### src/rtl/set_ctrl.sv
// set_ctrl: top-level sequencer for the SET engine.
// Accepts a job, loads the input buffer, walks all GRID_N x GRID_N grid
// points through the membership datapath, counts the in-set responses,
// reports the count for one cycle and clears the input buffer.
//
// Handshake: pt_vld_o marks x_o/y_o as a valid point in the cycle it is high;
// there is no back-pressure, the datapath must accept one point per cycle.
// hit_vld_i marks hit_i valid; responses arrive in point order, one per point.
module set_ctrl #(
  parameter int GRID_N  = 8,
  parameter int COORD_W = 4,
  parameter int CNT_W   = 8
) (
  input  logic               clk_i,
  input  logic               rst_i,
  input  logic               en_i,
  input  logic [1:0]         mode_i,
  output logic               buffer_en_o,
  output logic               clear_o,
  output logic [1:0]         mode_o,
  output logic               pt_vld_o,
  output logic [COORD_W-1:0] x_o,
  output logic [COORD_W-1:0] y_o,
  input  logic               hit_vld_i,
  input  logic               hit_i,
  output logic               busy_o,
  output logic               valid_o,
  output logic [CNT_W-1:0]   candidate_o
);

  localparam logic [1:0] S_IDLE = 2'd0;
  localparam logic [1:0] S_SCAN = 2'd1;
  localparam logic [1:0] S_WAIT = 2'd2;
  localparam logic [1:0] S_DONE = 2'd3;

  localparam logic [COORD_W-1:0] GRID_C   = COORD_W'(GRID_N);
  localparam logic [COORD_W-1:0] COORD_1  = COORD_W'(1);
  localparam logic [CNT_W-1:0]   NPTS     = CNT_W'(GRID_N * GRID_N);
  localparam logic [CNT_W-1:0]   CNT_MAX  = '1;

  logic [1:0]         state_q, state_d;
  logic [COORD_W-1:0] x_q, x_d;
  logic [COORD_W-1:0] y_q, y_d;
  logic [1:0]         mode_q, mode_d;
  logic [CNT_W-1:0]   resp_q, resp_d;
  logic [CNT_W-1:0]   hit_q, hit_d;
  logic [CNT_W-1:0]   cand_q, cand_d;

  // Response counting window: the datapath may still answer after the scan.
  logic counting;
  assign counting = (state_q == S_SCAN) || (state_q == S_WAIT);

  // Next-state logic: sequencing, point walk and response/hit counting.
  always_comb begin
    state_d = state_q;
    x_d     = x_q;
    y_d     = y_q;
    mode_d  = mode_q;
    resp_d  = resp_q;
    hit_d   = hit_q;
    cand_d  = cand_q;

    case (state_q)
      S_IDLE: begin
        if (en_i) begin
          state_d = S_SCAN;
          mode_d  = mode_i;
          x_d     = COORD_1;
          y_d     = COORD_1;
          resp_d  = '0;
          hit_d   = '0;
          cand_d  = '0;
        end
      end
      S_SCAN: begin
        if (x_q == GRID_C) begin
          x_d = COORD_1;
          if (y_q == GRID_C) begin
            y_d     = COORD_1;
            state_d = S_WAIT;
          end else begin
            y_d = y_q + COORD_1;
          end
        end else begin
          x_d = x_q + COORD_1;
        end
      end
      S_WAIT: begin
        // Registered count: the last response must have landed already,
        // so hit_q is final when it is copied.
        if (resp_q == NPTS) begin
          state_d = S_DONE;
          cand_d  = hit_q;
        end
      end
      S_DONE: begin
        state_d = S_IDLE;
      end
      default: begin
        state_d = S_IDLE;
      end
    endcase

    if (counting && hit_vld_i) begin
      resp_d = resp_q + CNT_W'(1);
      if (hit_i && (hit_q != CNT_MAX)) begin
        hit_d = hit_q + CNT_W'(1);
      end
    end
  end

  // State and datapath registers with synchronous active-low reset.
  always_ff @(posedge clk_i) begin
    if (!rst_i) begin
      state_q <= S_IDLE;
      x_q     <= COORD_1;
      y_q     <= COORD_1;
      mode_q  <= 2'd0;
      resp_q  <= '0;
      hit_q   <= '0;
      cand_q  <= '0;
    end else begin
      state_q <= state_d;
      x_q     <= x_d;
      y_q     <= y_d;
      mode_q  <= mode_d;
      resp_q  <= resp_d;
      hit_q   <= hit_d;
      cand_q  <= cand_d;
    end
  end

  // buffer_en_o is combinational so the buffer captures inputs in the en_i cycle;
  // it is only ever high in IDLE, so it can never overlap clear_o=0 (DONE).
  assign buffer_en_o = (state_q == S_IDLE) && en_i;
  assign clear_o     = (state_q != S_DONE);
  assign valid_o     = (state_q == S_DONE);
  assign pt_vld_o    = (state_q == S_SCAN);
  assign busy_o      = (state_q != S_IDLE);
  assign mode_o      = mode_q;
  assign x_o         = x_q;
  assign y_o         = y_q;
  assign candidate_o = cand_q;

endmodule
### config.mk
export PLATFORM = asap7
export DESIGN_NAME = set_ctrl
export DESIGN_NICKNAME = d
export VERILOG_FILES = /design/src/rtl/set_ctrl.sv
export SDC_FILE = /design/constraint.sdc
export NUM_CORES = 1
export LEC_CHECK = 0
export ABC_AREA = 1
export BUFFER_PORTS_ARGS = -buffer_cell BUFx2_ASAP7_75t_R
export CORE_MARGIN = 1
export CORE_UTILIZATION = 45
export CORNER = BC
export CTS_CLUSTER_SIZE = 40
export DETAILED_ROUTE_END_ITERATION = 7
export PLACE_DENSITY = 0.78
export SETUP_SLACK_MARGIN = 20.0
export SYNTH_ARGS = -nofsm -noshare
export SYNTH_HDL_FRONTEND = slang
export SYNTH_SLANG_ARGS = --single-unit
### constraint.sdc
# times in ps, capacitances in fF
create_clock -name clk_i -period 220 [get_ports clk_i]
set_clock_uncertainty 10 [all_clocks]
set_input_delay 11 -clock clk_i [delete_from_list [all_inputs] [get_ports clk_i]]
set_output_delay 11 -clock clk_i [all_outputs]
set_load 0.5 [all_outputs]
==> metrics.yaml, run 1 <==
placement:
  placed_cells: 360
  portBuffers: 29
  gp_congestion: 0.5279
  dp_hpwl_um: 404.7
timing:
  finalSetupViolCount: 0
  worst_pin_slew_ps: 71.79
  hold_violations: 0
  maxSlewViolCount: 0
  hold_slack_ps: 3.766
  post-route-min-period_ps: 191.0
  setup-tns-final_ps: 0
  maxSlewHeadroom: 0.7756
  fmax_ghz: 5.234
  rsz0062_at_grt: "false"
  period_share: 0.8684
logic_synthesis:
  synth_cells: 269
  synth_top_area_share: 0.3199
  synth.most_common_cell: "INVx1"
  syn_area_um2: 32.82
  synthTopCellsByArea: "DFFHQNx1, NOR2x1, OAI21x1, NOR2x2, NAND2x1"
  syn_area_per_cell_um2: 0.1220
  synth_top_flop_cell: "DFFHQNx1"
  ys_seq_area_frac: 0.3199
  ys_ff_latch: 36
  ys_warn_count: 1
  syn_nets: 276
  ys_top_cells_by_count: "INVx1, DFFHQNx1, NOR2x1"
  async_flop_share: 0
  post_synth_num_cell_types: 31
  synth_top_cell_by_area: "DFFHQNx1"
routing:
  drtPass1Iterations: 2
  routed-via-count: 2182
  drt_wl_total_um: 527
  remaining_drc_errors: 0
  via_per_inst: 5.788
  drt-initial-drc-count: 27
  ant_nets: 0
  routedWlPerCell_um: 1.398
floorplanning:
  fp-row-count: 31
  dieArea_um2: 111.1
  io_pins: 30
  die_w_um: 10.54
  coreArea_um2: 70.96
  start_util: 0.4625
  die_y_um: 10.54
clock_tree:
  cts_buffer_depth: 2
  cts_tree: "built"
  post_cts_resized: 0
  clk_pin_slew_ps: 24
  h-tree-depth: 2
  postCtsSetupBuffers: 0
  clock_latency_ps: 39
  cts.sink_count: 36
  cts-root-buf: "BUFx2"
  cts_made_buffers: 5
critical_path:
  setup.worst_path.start_class: "register"
  worstSetupPathType: "reg -> reg"
  r2r_cells: 8
  worst_setup_path_end_kind: "register"
  critical_path.slowest_cell: "DFFHQNx1"
  r2r_end: "y_o[1]"
  max_stage_delay_ps: 53
  rrSetupSlack_ps: 29
  path_cells: "BUFx3, INVx4, NOR2x2, OAI21x1, NAND2x2, INVx3, AOI21x1, OA21x2"
  worstPathMaxFanout: 6
  path_delay_family: "flip-flops"
  critPathBufInv: 3
  required_ps: 244
  r2r-start: "state_q[1]"
  arrival_ps: 215
grt:
  grt_overflow_total: 0
  grt_pass1_vias: 2180
  grt_max_degree: 21
  track_usage: 0.06228
  grt_pass1_wl_um: 900
finish:
  diodes: 0
  drive_gt1_frac: 0.3333
  final_nets: 322
  instances_no_fill: 377
  synthToLayoutAreaGrowth_pct: 15.28
hold_path:
  holdPathEnd: "resp_q[2]"
  hold_class: "in -> reg"
  min_path_cells: 4
  min_from: "hit_vld_i"
status:
  status: "finished clean"
power:
  ir_drop_uv: 3749
  powerDensity_mw_per_mm2: 15400
  p_leak_nw: 22.34
run:
  drv_cap: 0
[cell type report]
| cell class | count | area (µm²) |
|---|---|---|
| multi-input combinational | 180 | 19.13 |
| tap | 62 | 1.808 |
| timing repair buffer | 46 | 3.455 |
| clock buffer | 7 | 0.6707 |
| inverter | 46 | 2.274 |
| sequential | 36 | 10.50 |
| fill | 390 | 33.13 |
[worst max-delay path by stage]
stage                     slack [ps]       end  cells after the start  startpoint
final                             29    y_o[1]                      8  state_q[1]
after CTS                         29    y_o[1]                      8  state_q[1]
after detailed placement          25    y_o[1]                      8  state_q[1]
after global placement            29    y_o[1]                      8  state_q[1]
after floorplan                   40  hit_q[0]                      7    hit_q[0]
after global routing              21    y_o[1]                      8  state_q[1]
[routing by layer]
metal / GRT usage / vias to the layer above / routed length, µm
M1: - / 950 / -
M2: 0.1285 / 1130 / 207
M3: 0.1290 / 81 / 262
M4: 0.02446 / 21 / 39
M5: 0.02014 / 0 / 17
M6: 0 / 0 / 0
M7: 0 / - / 0
[placed cells by master (no fill, tap or decap)]
cell type,synthesis,routed
OR4x1,4,4
NOR2x2,14,14
INVx1,38,38
NAND3x1,3,3
AOI211x1,2,2
AO21x1,20,20
INVx3,2,2
OA211x2,2,2
DFFHQNx1,36,36
BUFx2,3,45
AND2x4,2,2
AOI21x1,13,13
AND5x1,1,1
BUFx12,0,1
AND2x2,6,6
OA21x2,14,14
INVx8,1,1
NOR3x1,4,4
BUFx3,0,7
INVx2,4,4
XNOR2x2,1,1
NAND2x1,23,23
NAND2x2,3,3
NOR2x1,35,35
OAI21x1,22,22
OAI22x1,1,1
INVx4,1,1
AND3x2,1,1
OR3x1,1,1
XOR2x2,1,1
AND3x1,7,7
[logic make-up after synthesis]
kind of cell / Yosys count / synth area share
flip-flops: 36 / 0.3199
XOR/XNOR: 2 / 0.009773
AO/OA/AOI/OAI: 74 / 0.2434
AND/OR/NAND/NOR: 104 / 0.3296
buffers and inverters: 53 / 0.09729
[report_power, final]
part / switching, mW / internal, mW / leakage, nW
clock: 0.0792 / 0.0670 / 0.489
sequential: 0.0109 / 0.264 / 5.84
combinational: 0.0962 / 0.0652 / 16.0
[timing repair]
item	CTS	global route
hold buffers	10	0
setup endpoints to repair	0	0
hold endpoints to repair	10	0
[sequential cells by signal, summed over array words and instances (netlist names)]
signal       count
candidate_o      8
hit_q            8
mode_o           2
resp_q           8
state_q          2
x_o              4
y_o              4
[worst register-to-register path, stage delays in order, from the launching register on]
cell,delay [ps]
DFFHQNx1,53
BUFx3,25
INVx4,8
NOR2x2,13
OAI21x1,20
NAND2x2,20
INVx3,11
AOI21x1,10
OA21x2,18
[through the flow]
stage               total power [mW]    util  worst slack, ps  cell area [µm²]
detailed placement            0.4431  0.5135            25.03            36.44
global route                  0.6033  0.5332            20.79            37.84
CTS                           0.5876  0.5332            29.01            37.84
floorplan                     0.4186       -            40.11            32.82
global placement              0.4425  0.5135            28.74            36.44
finish                        0.5827  0.5332            28.95            37.84
Power figures use the tool's default switching activity.
==> inputs of run 2 (changes only) <==
- clock period: 220 -> 201 ps (I/O delays scaled with it)
==> run 2 against run 1 <==
Total power up 12%. Setup slack worse by 11 ps. Hold slack better by 3.9 ps. Clock power about the same. Flip-flop and latch count unchanged. Sequential power up 9.1%. Critical path depth down 2. Routed wire length up 4.6%. First-iteration DRC count up 30%. Clock-buffer cell count up 1. Die area unchanged.
==> metrics.yaml, run 2 (same netlist as run 1, synthesis figures left out) <==
hold_path:
  hold_class: "in -> reg"
timing:
  finalSetupViolCount: 0
  maxSlewHeadroom: 0.7942
  maxSlewViolCount: 0
  setup_slack_ps: 18.02
  setup-tns-final_ps: 0
  period_share: 0.9103
  rsz0062_at_grt: "true"
  worst_pin_slew_ps: 65.84
  fmax_ghz: 5.465
  post-route-min-period_ps: 183.0
  hold_violations: 0
grt:
  grt_pass1_wl_um: 917
  grt_overflow_total: 0
  grt_pass1_vias: 2103
  grt_max_degree: 21
  use_m4: 0.02300
  track_usage: 0.06330
  grtUsagem2: 0.1396
  grt.busiest_layer: "M2"
  use_m3: 0.1259
power:
  internal_power_uw: 438.2
  netSwitchingFraction: 0.3267
  power_frac_comb: 0.312
  pwr-share-seq: 0.462
  powerDensity_mw_per_mm2: 16270
  p_leak_nw: 24.99
  clockPowerShare: 0.226
  ir_drop_uv: 3896
  netSwitchingPower_uw: 212.6
clock_tree:
  cts_tree: "built"
  h-tree-depth: 2
  clk_pin_slew_ps: 25
  clock_latency_ps: 38
  cts.sink_count: 36
  cts_made_buffers: 5
  cts_buffer_depth: 2
  cts-root-buf: "BUFx2"
placement:
  pre_cts_slack_ps: 11.65
  dp_hpwl_um: 419.9
  portBuffers: 29
  gp_congestion: 0.5179
routing:
  dr_wl_m3_um: 272
  remaining_drc_errors: 0
  detailroute.wirelength.m4_um: 38
  drt-initial-drc-count: 35
  m2_length_um: 221
  via_per_inst: 5.721
  ant_nets: 0
  drt_wl_total_um: 551
  routed-via-count: 2277
  drtPass1Iterations: 2
  routedWlPerCell_um: 1.384
floorplanning:
  die_w_um: 10.54
  io_pins: 30
  dieArea_um2: 111.1
  start_util: 0.4625
  fp-row-count: 31
  die_y_um: 10.54
  coreArea_um2: 70.96
critical_path:
  worstPathMaxFanout: 10
  worstSetupPathType: "reg -> reg"
  required_ps: 222
  worst_setup_path_end_kind: "register"
  arrival_ps: 203
  setup.worst_path.start_class: "register"
finish:
  final_common_cell: "BUFx2"
  synthToLayoutAreaGrowth_pct: 21.86
  final_nets: 342
  drive_gt1_frac: 0.3810
  diodes: 0
  layout_common_cells: "BUFx2, INVx1, NOR2x1, DFFHQNx1"
run:
  drv_cap: 0
status:
  status: "finished clean"
## run 2: changes by cell type in the layout (fill, tap and decap cells not counted)
cell / previous run / this run
NAND2x2: 3 / 4
BUFx2: 45 / 47
AND3x4: 0 / 1
BUFx12: 1 / 0
BUFx3: 7 / 21
DFFHQNx1: 36 / 35
AND3x2: 1 / 0
DFFHQNx2: 0 / 1
NAND2x1: 23 / 22
BUFx6f: 0 / 5
BUFx4f: 0 / 1
## run 2: worst paths after layout
kind	cells past startpoint	start	slack, ps	endpoint
worst min register to register	1	resp_q[6]	32	resp_q[6]
worst min-delay path	4	rst_i	8	hit_q[3]
worst max register to register	6	state_q[1]	18	hit_q[0]
worst max-delay path	6	state_q[1]	18	hit_q[0]
## run 2: power groups by stage
stage                     Combinational [mW]  Sequential (mW)  Clock [mW]
final                                  0.203            0.300       0.147
after global routing                   0.213            0.302       0.157
after CTS                              0.191            0.300       0.150
after detailed placement               0.176            0.312           0
after global placement                 0.174            0.311           0
after floorplan                        0.148            0.310           0
## run 2: timing repair
item	CTS	global route
gates resized for setup	2	3
endpoints found under the setup margin	12	19
setup buffers	5	8
pin swaps	3	5
hold buffers	11	0
endpoints found under the hold margin	11	0
## run 2: layer usage
| layer | up-vias | share of wire |
|---|---|---|
| M1 | 991 | - |
| M2 | 1184 | 0.40 |
| M3 | 81 | 0.49 |
| M4 | 21 | 0.069 |
| M5 | 0 | 0.033 |
| M6 | 0 | 0 |
| M7 | - | 0 |
## run 2: metrics by stage
| stage | cell area, µm² | utilization | total power, mW | hold WS, ps | cells |
|---|---|---|---|---|---|
| 6_report | 39.99 | 0.5636 | 0.6509 | 7.705 | 398 |
| 5_1_grt | 39.99 | 0.5636 | 0.6717 | 8.517 | 398 |
| 4_1_cts | 39.03 | 0.5500 | 0.6418 | 6.441 | 390 |
| 3_5_place_dp | 37.02 | 0.5217 | 0.4873 | 17.36 | 366 |
| 3_3_place_gp | 37.02 | 0.5217 | 0.4857 | 17.14 | 366 |
| 2_1_floorplan | 32.82 | - | 0.4581 | 5.622 | 269 |
## run 2: area by class of cell
| cell class | count | area [µm²] |
|---|---|---|
| fillers | 367 | 30.97 |
| multi-input cells | 180 | 19.29 |
| flip-flops and latches | 36 | 10.51 |
| repair buffers | 66 | 5.482 |
| inverters | 46 | 2.274 |
| well taps | 62 | 1.808 |
| clock buffers | 8 | 0.6269 |
## run 2: worst max-delay path, cell delays in order, from the launching register on
cell,delay (ps)
DFFHQNx2,52
BUFx6f,19
XNOR2x2,30
NOR3x1,14
NAND2x2,18
AO21x1,23
NOR2x1,9
==> inputs of run 3 (changes only) <==
==> constraint.sdc (replaced) <==
# times in ps, capacitances in fF
create_clock -name clk_i -period 180 [get_ports clk_i]
set_clock_uncertainty 10 [all_clocks]
set_input_delay 27 -clock clk_i [delete_from_list [all_inputs] [get_ports clk_i]]
set_output_delay 27 -clock clk_i [all_outputs]
set_load 0.5 [all_outputs]
==> run 3 against run 2 <==
The run now ends with setup timing unresolved. Total power increased by 23%. Setup slack lost 26 ps. Clock power rose by 19%. Routed wire length rose by 13%. Via count grew 11%. Clock-buffer cell count shrank 1. Highest routed layer unchanged.
==> metrics.yaml, run 3 (same netlist as run 1, synthesis figures left out) <==
status:
  status: "finished with violations"
  violations: "setup timing"
finish:
  synthToLayoutAreaGrowth_pct: 34.69
  multi_input_area_um2: 20.09
  drive_gt1_frac: 0.4573
  final_nets: 369
  final-seq-area_um2: 10.51
  diodes: 0
  layout_common_cells: "BUFx3, INVx1, DFFHQNx1, BUFx2, NOR2x1"
  final_common_cell: "BUFx3"
  fillCellCount: 334
timing:
  rsz0062_at_grt: "true"
  fmax_ghz: 5.314
  setup_slack_ps: -8.193
  post-route-min-period_ps: 188.2
  period_share: 1.046
  maxSlewViolCount: 0
  maxSlewHeadroom: 0.7700
  finalSetupViolCount: 22
  worst_pin_slew_ps: 73.60
  hold_violations: 0
routing:
  ant_nets: 0
  via_per_inst: 5.929
  routedWlPerCell_um: 1.471
  routed-via-count: 2520
  drt_wl_total_um: 625
  drt-initial-drc-count: 20
  detailroute.wirelength.m4_um: 43
  drtPass1Iterations: 2
  remaining_drc_errors: 0
  dr_wl_m3_um: 328
  m2_length_um: 232
floorplanning:
  io_pins: 30
  fp-row-count: 31
  die_y_um: 10.54
  dieArea_um2: 111.1
  start_util: 0.4625
  die_w_um: 10.54
  coreArea_um2: 70.96
critical_path:
  critical_path.slowest_cell: "DFFHQNx1"
  critPathLaunch: "state_q[1]"
  required_ps: 202
  worstSetupPathType: "reg -> reg"
  setup.worst_path.start_class: "register"
  path_delay_family: "flip-flops"
  r2r_cells: 7
  critPathBufInv: 3
  path_cells: "BUFx3, BUFx3, XNOR2x2, NOR2x2, BUFx6f, AND3x1, OA21x2"
  r2r-start: "state_q[1]"
  rrSetupSlack_ps: -8
  max_stage_delay_ps: 49
  cp.depth: 7
  arrival_ps: 210
  worstPathMaxFanout: 4
  cpMostUsedCell: "BUFx3"
  worst_setup_path_end_kind: "register"
  r2r_end: "resp_q[1]"
hold_path:
  hold_class: "in -> reg"
  holdPathEnd: "hit_q[3]"
  min_path_cells: 3
  min_from: "rst_i"
run:
  drv_cap: 0
clock_tree:
  clock_latency_ps: 39
  clk_pin_slew_ps: 26
  cts.sink_count: 36
  cts_made_buffers: 5
  cts_tree: "built"
  h-tree-depth: 2
  cts-root-buf: "BUFx2"
  cts_buffer_depth: 2
grt:
  grt_pass1_vias: 2442
  grt_pass1_wl_um: 1002
  grt_overflow_total: 0
  track_usage: 0.06889
  grt_max_degree: 21
power:
  p_leak_nw: 30.15
  ir_drop_uv: 3993
  powerDensity_mw_per_mm2: 18130
  power_uw: 801.3
placement:
  pre_cts_slack_ps: 5.535
  portBuffers: 29
  gp_congestion: 0.4960
  dp_hpwl_um: 431.9
## run 3: changes by cell type in the layout (fill, tap and decap cells not counted), moves of 3 or more
cell / previous run / this run
BUFx3: 21 / 48
BUFx2: 47 / 32
BUFx6f: 5 / 16
NOR2x1: 35 / 29
NOR2x2: 14 / 20
INVx1: 38 / 35
## run 3: power by group
group | total, mW | internal [mW] | leakage, nW | switching (mW)
Clock | 0.175 | 0.0672 | 0.440 | 0.108
Sequential | 0.333 | 0.323 | 5.88 | 0.0102
Combinational | 0.293 | 0.147 | 23.8 | 0.146
Total | 0.801 | 0.537 | 30.2 | 0.264
## run 3: what timing repair did
| item | in CTS | in global routing |
|---|---|---|
| resized for setup | 27 | 12 |
| hold buffers | 2 | 2 |
| hold endpoints to repair | 2 | 2 |
| pin swaps | 28 | 14 |
| cloned | 1 | 1 |
| setup buffers | 16 | 13 |
| setup endpoints to repair | 40 | 43 |
## run 3: layout make-up
| cell class | count | share of cell area |
|---|---|---|
| multi-input cells | 181 | 0.4545 |
| flip-flops and latches | 36 | 0.2378 |
| repair buffers | 92 | 0.1982 |
| inverters | 46 | 0.05343 |
| well taps | 62 | 0.04090 |
| clock buffers | 7 | 0.01352 |
| clock inverters | 1 | 0.001649 |
## run 3: per-layer routing
layer	global-route usage	vias up	part of all wire
M5	0.02394	0	0.032
M3	0.1475	100	0.52
M7	0	-	0
M1	-	1045	-
M4	0.02300	23	0.069
M2	0.1387	1352	0.37
M6	0	0	0
## run 3: worst reg2reg max path: stages, from the launching register on
cell	delay (ps)
DFFHQNx1	49
BUFx3	19
BUFx3	13
XNOR2x2	31
NOR2x2	13
BUFx6f	15
AND3x1	17
OA21x2	16
## run 3: metrics by stage
step	hold slack [ps]	utilization	instance area, µm²	TNS (ps)	cells
2_1_floorplan	22.57	-	32.95	0	269
3_3_place_gp	30.83	0.5457	38.72	0	382
3_5_place_dp	31.28	0.5457	38.72	0	382
4_1_cts	0.9352	0.5934	42.11	-50.29	409
5_1_grt	8.324	0.6230	44.21	-238.9	425
6_report	9.048	0.6230	44.21	-82.77	425
## run 3: how the worst max path moves through the flow
stage                          end  slack [ps]
floorplan           candidate_o[1]           6
global placement         resp_q[3]           7
detailed placement          y_o[1]           6
CTS                       pt_vld_o          -7
global route              pt_vld_o         -13
finish                   resp_q[1]          -8
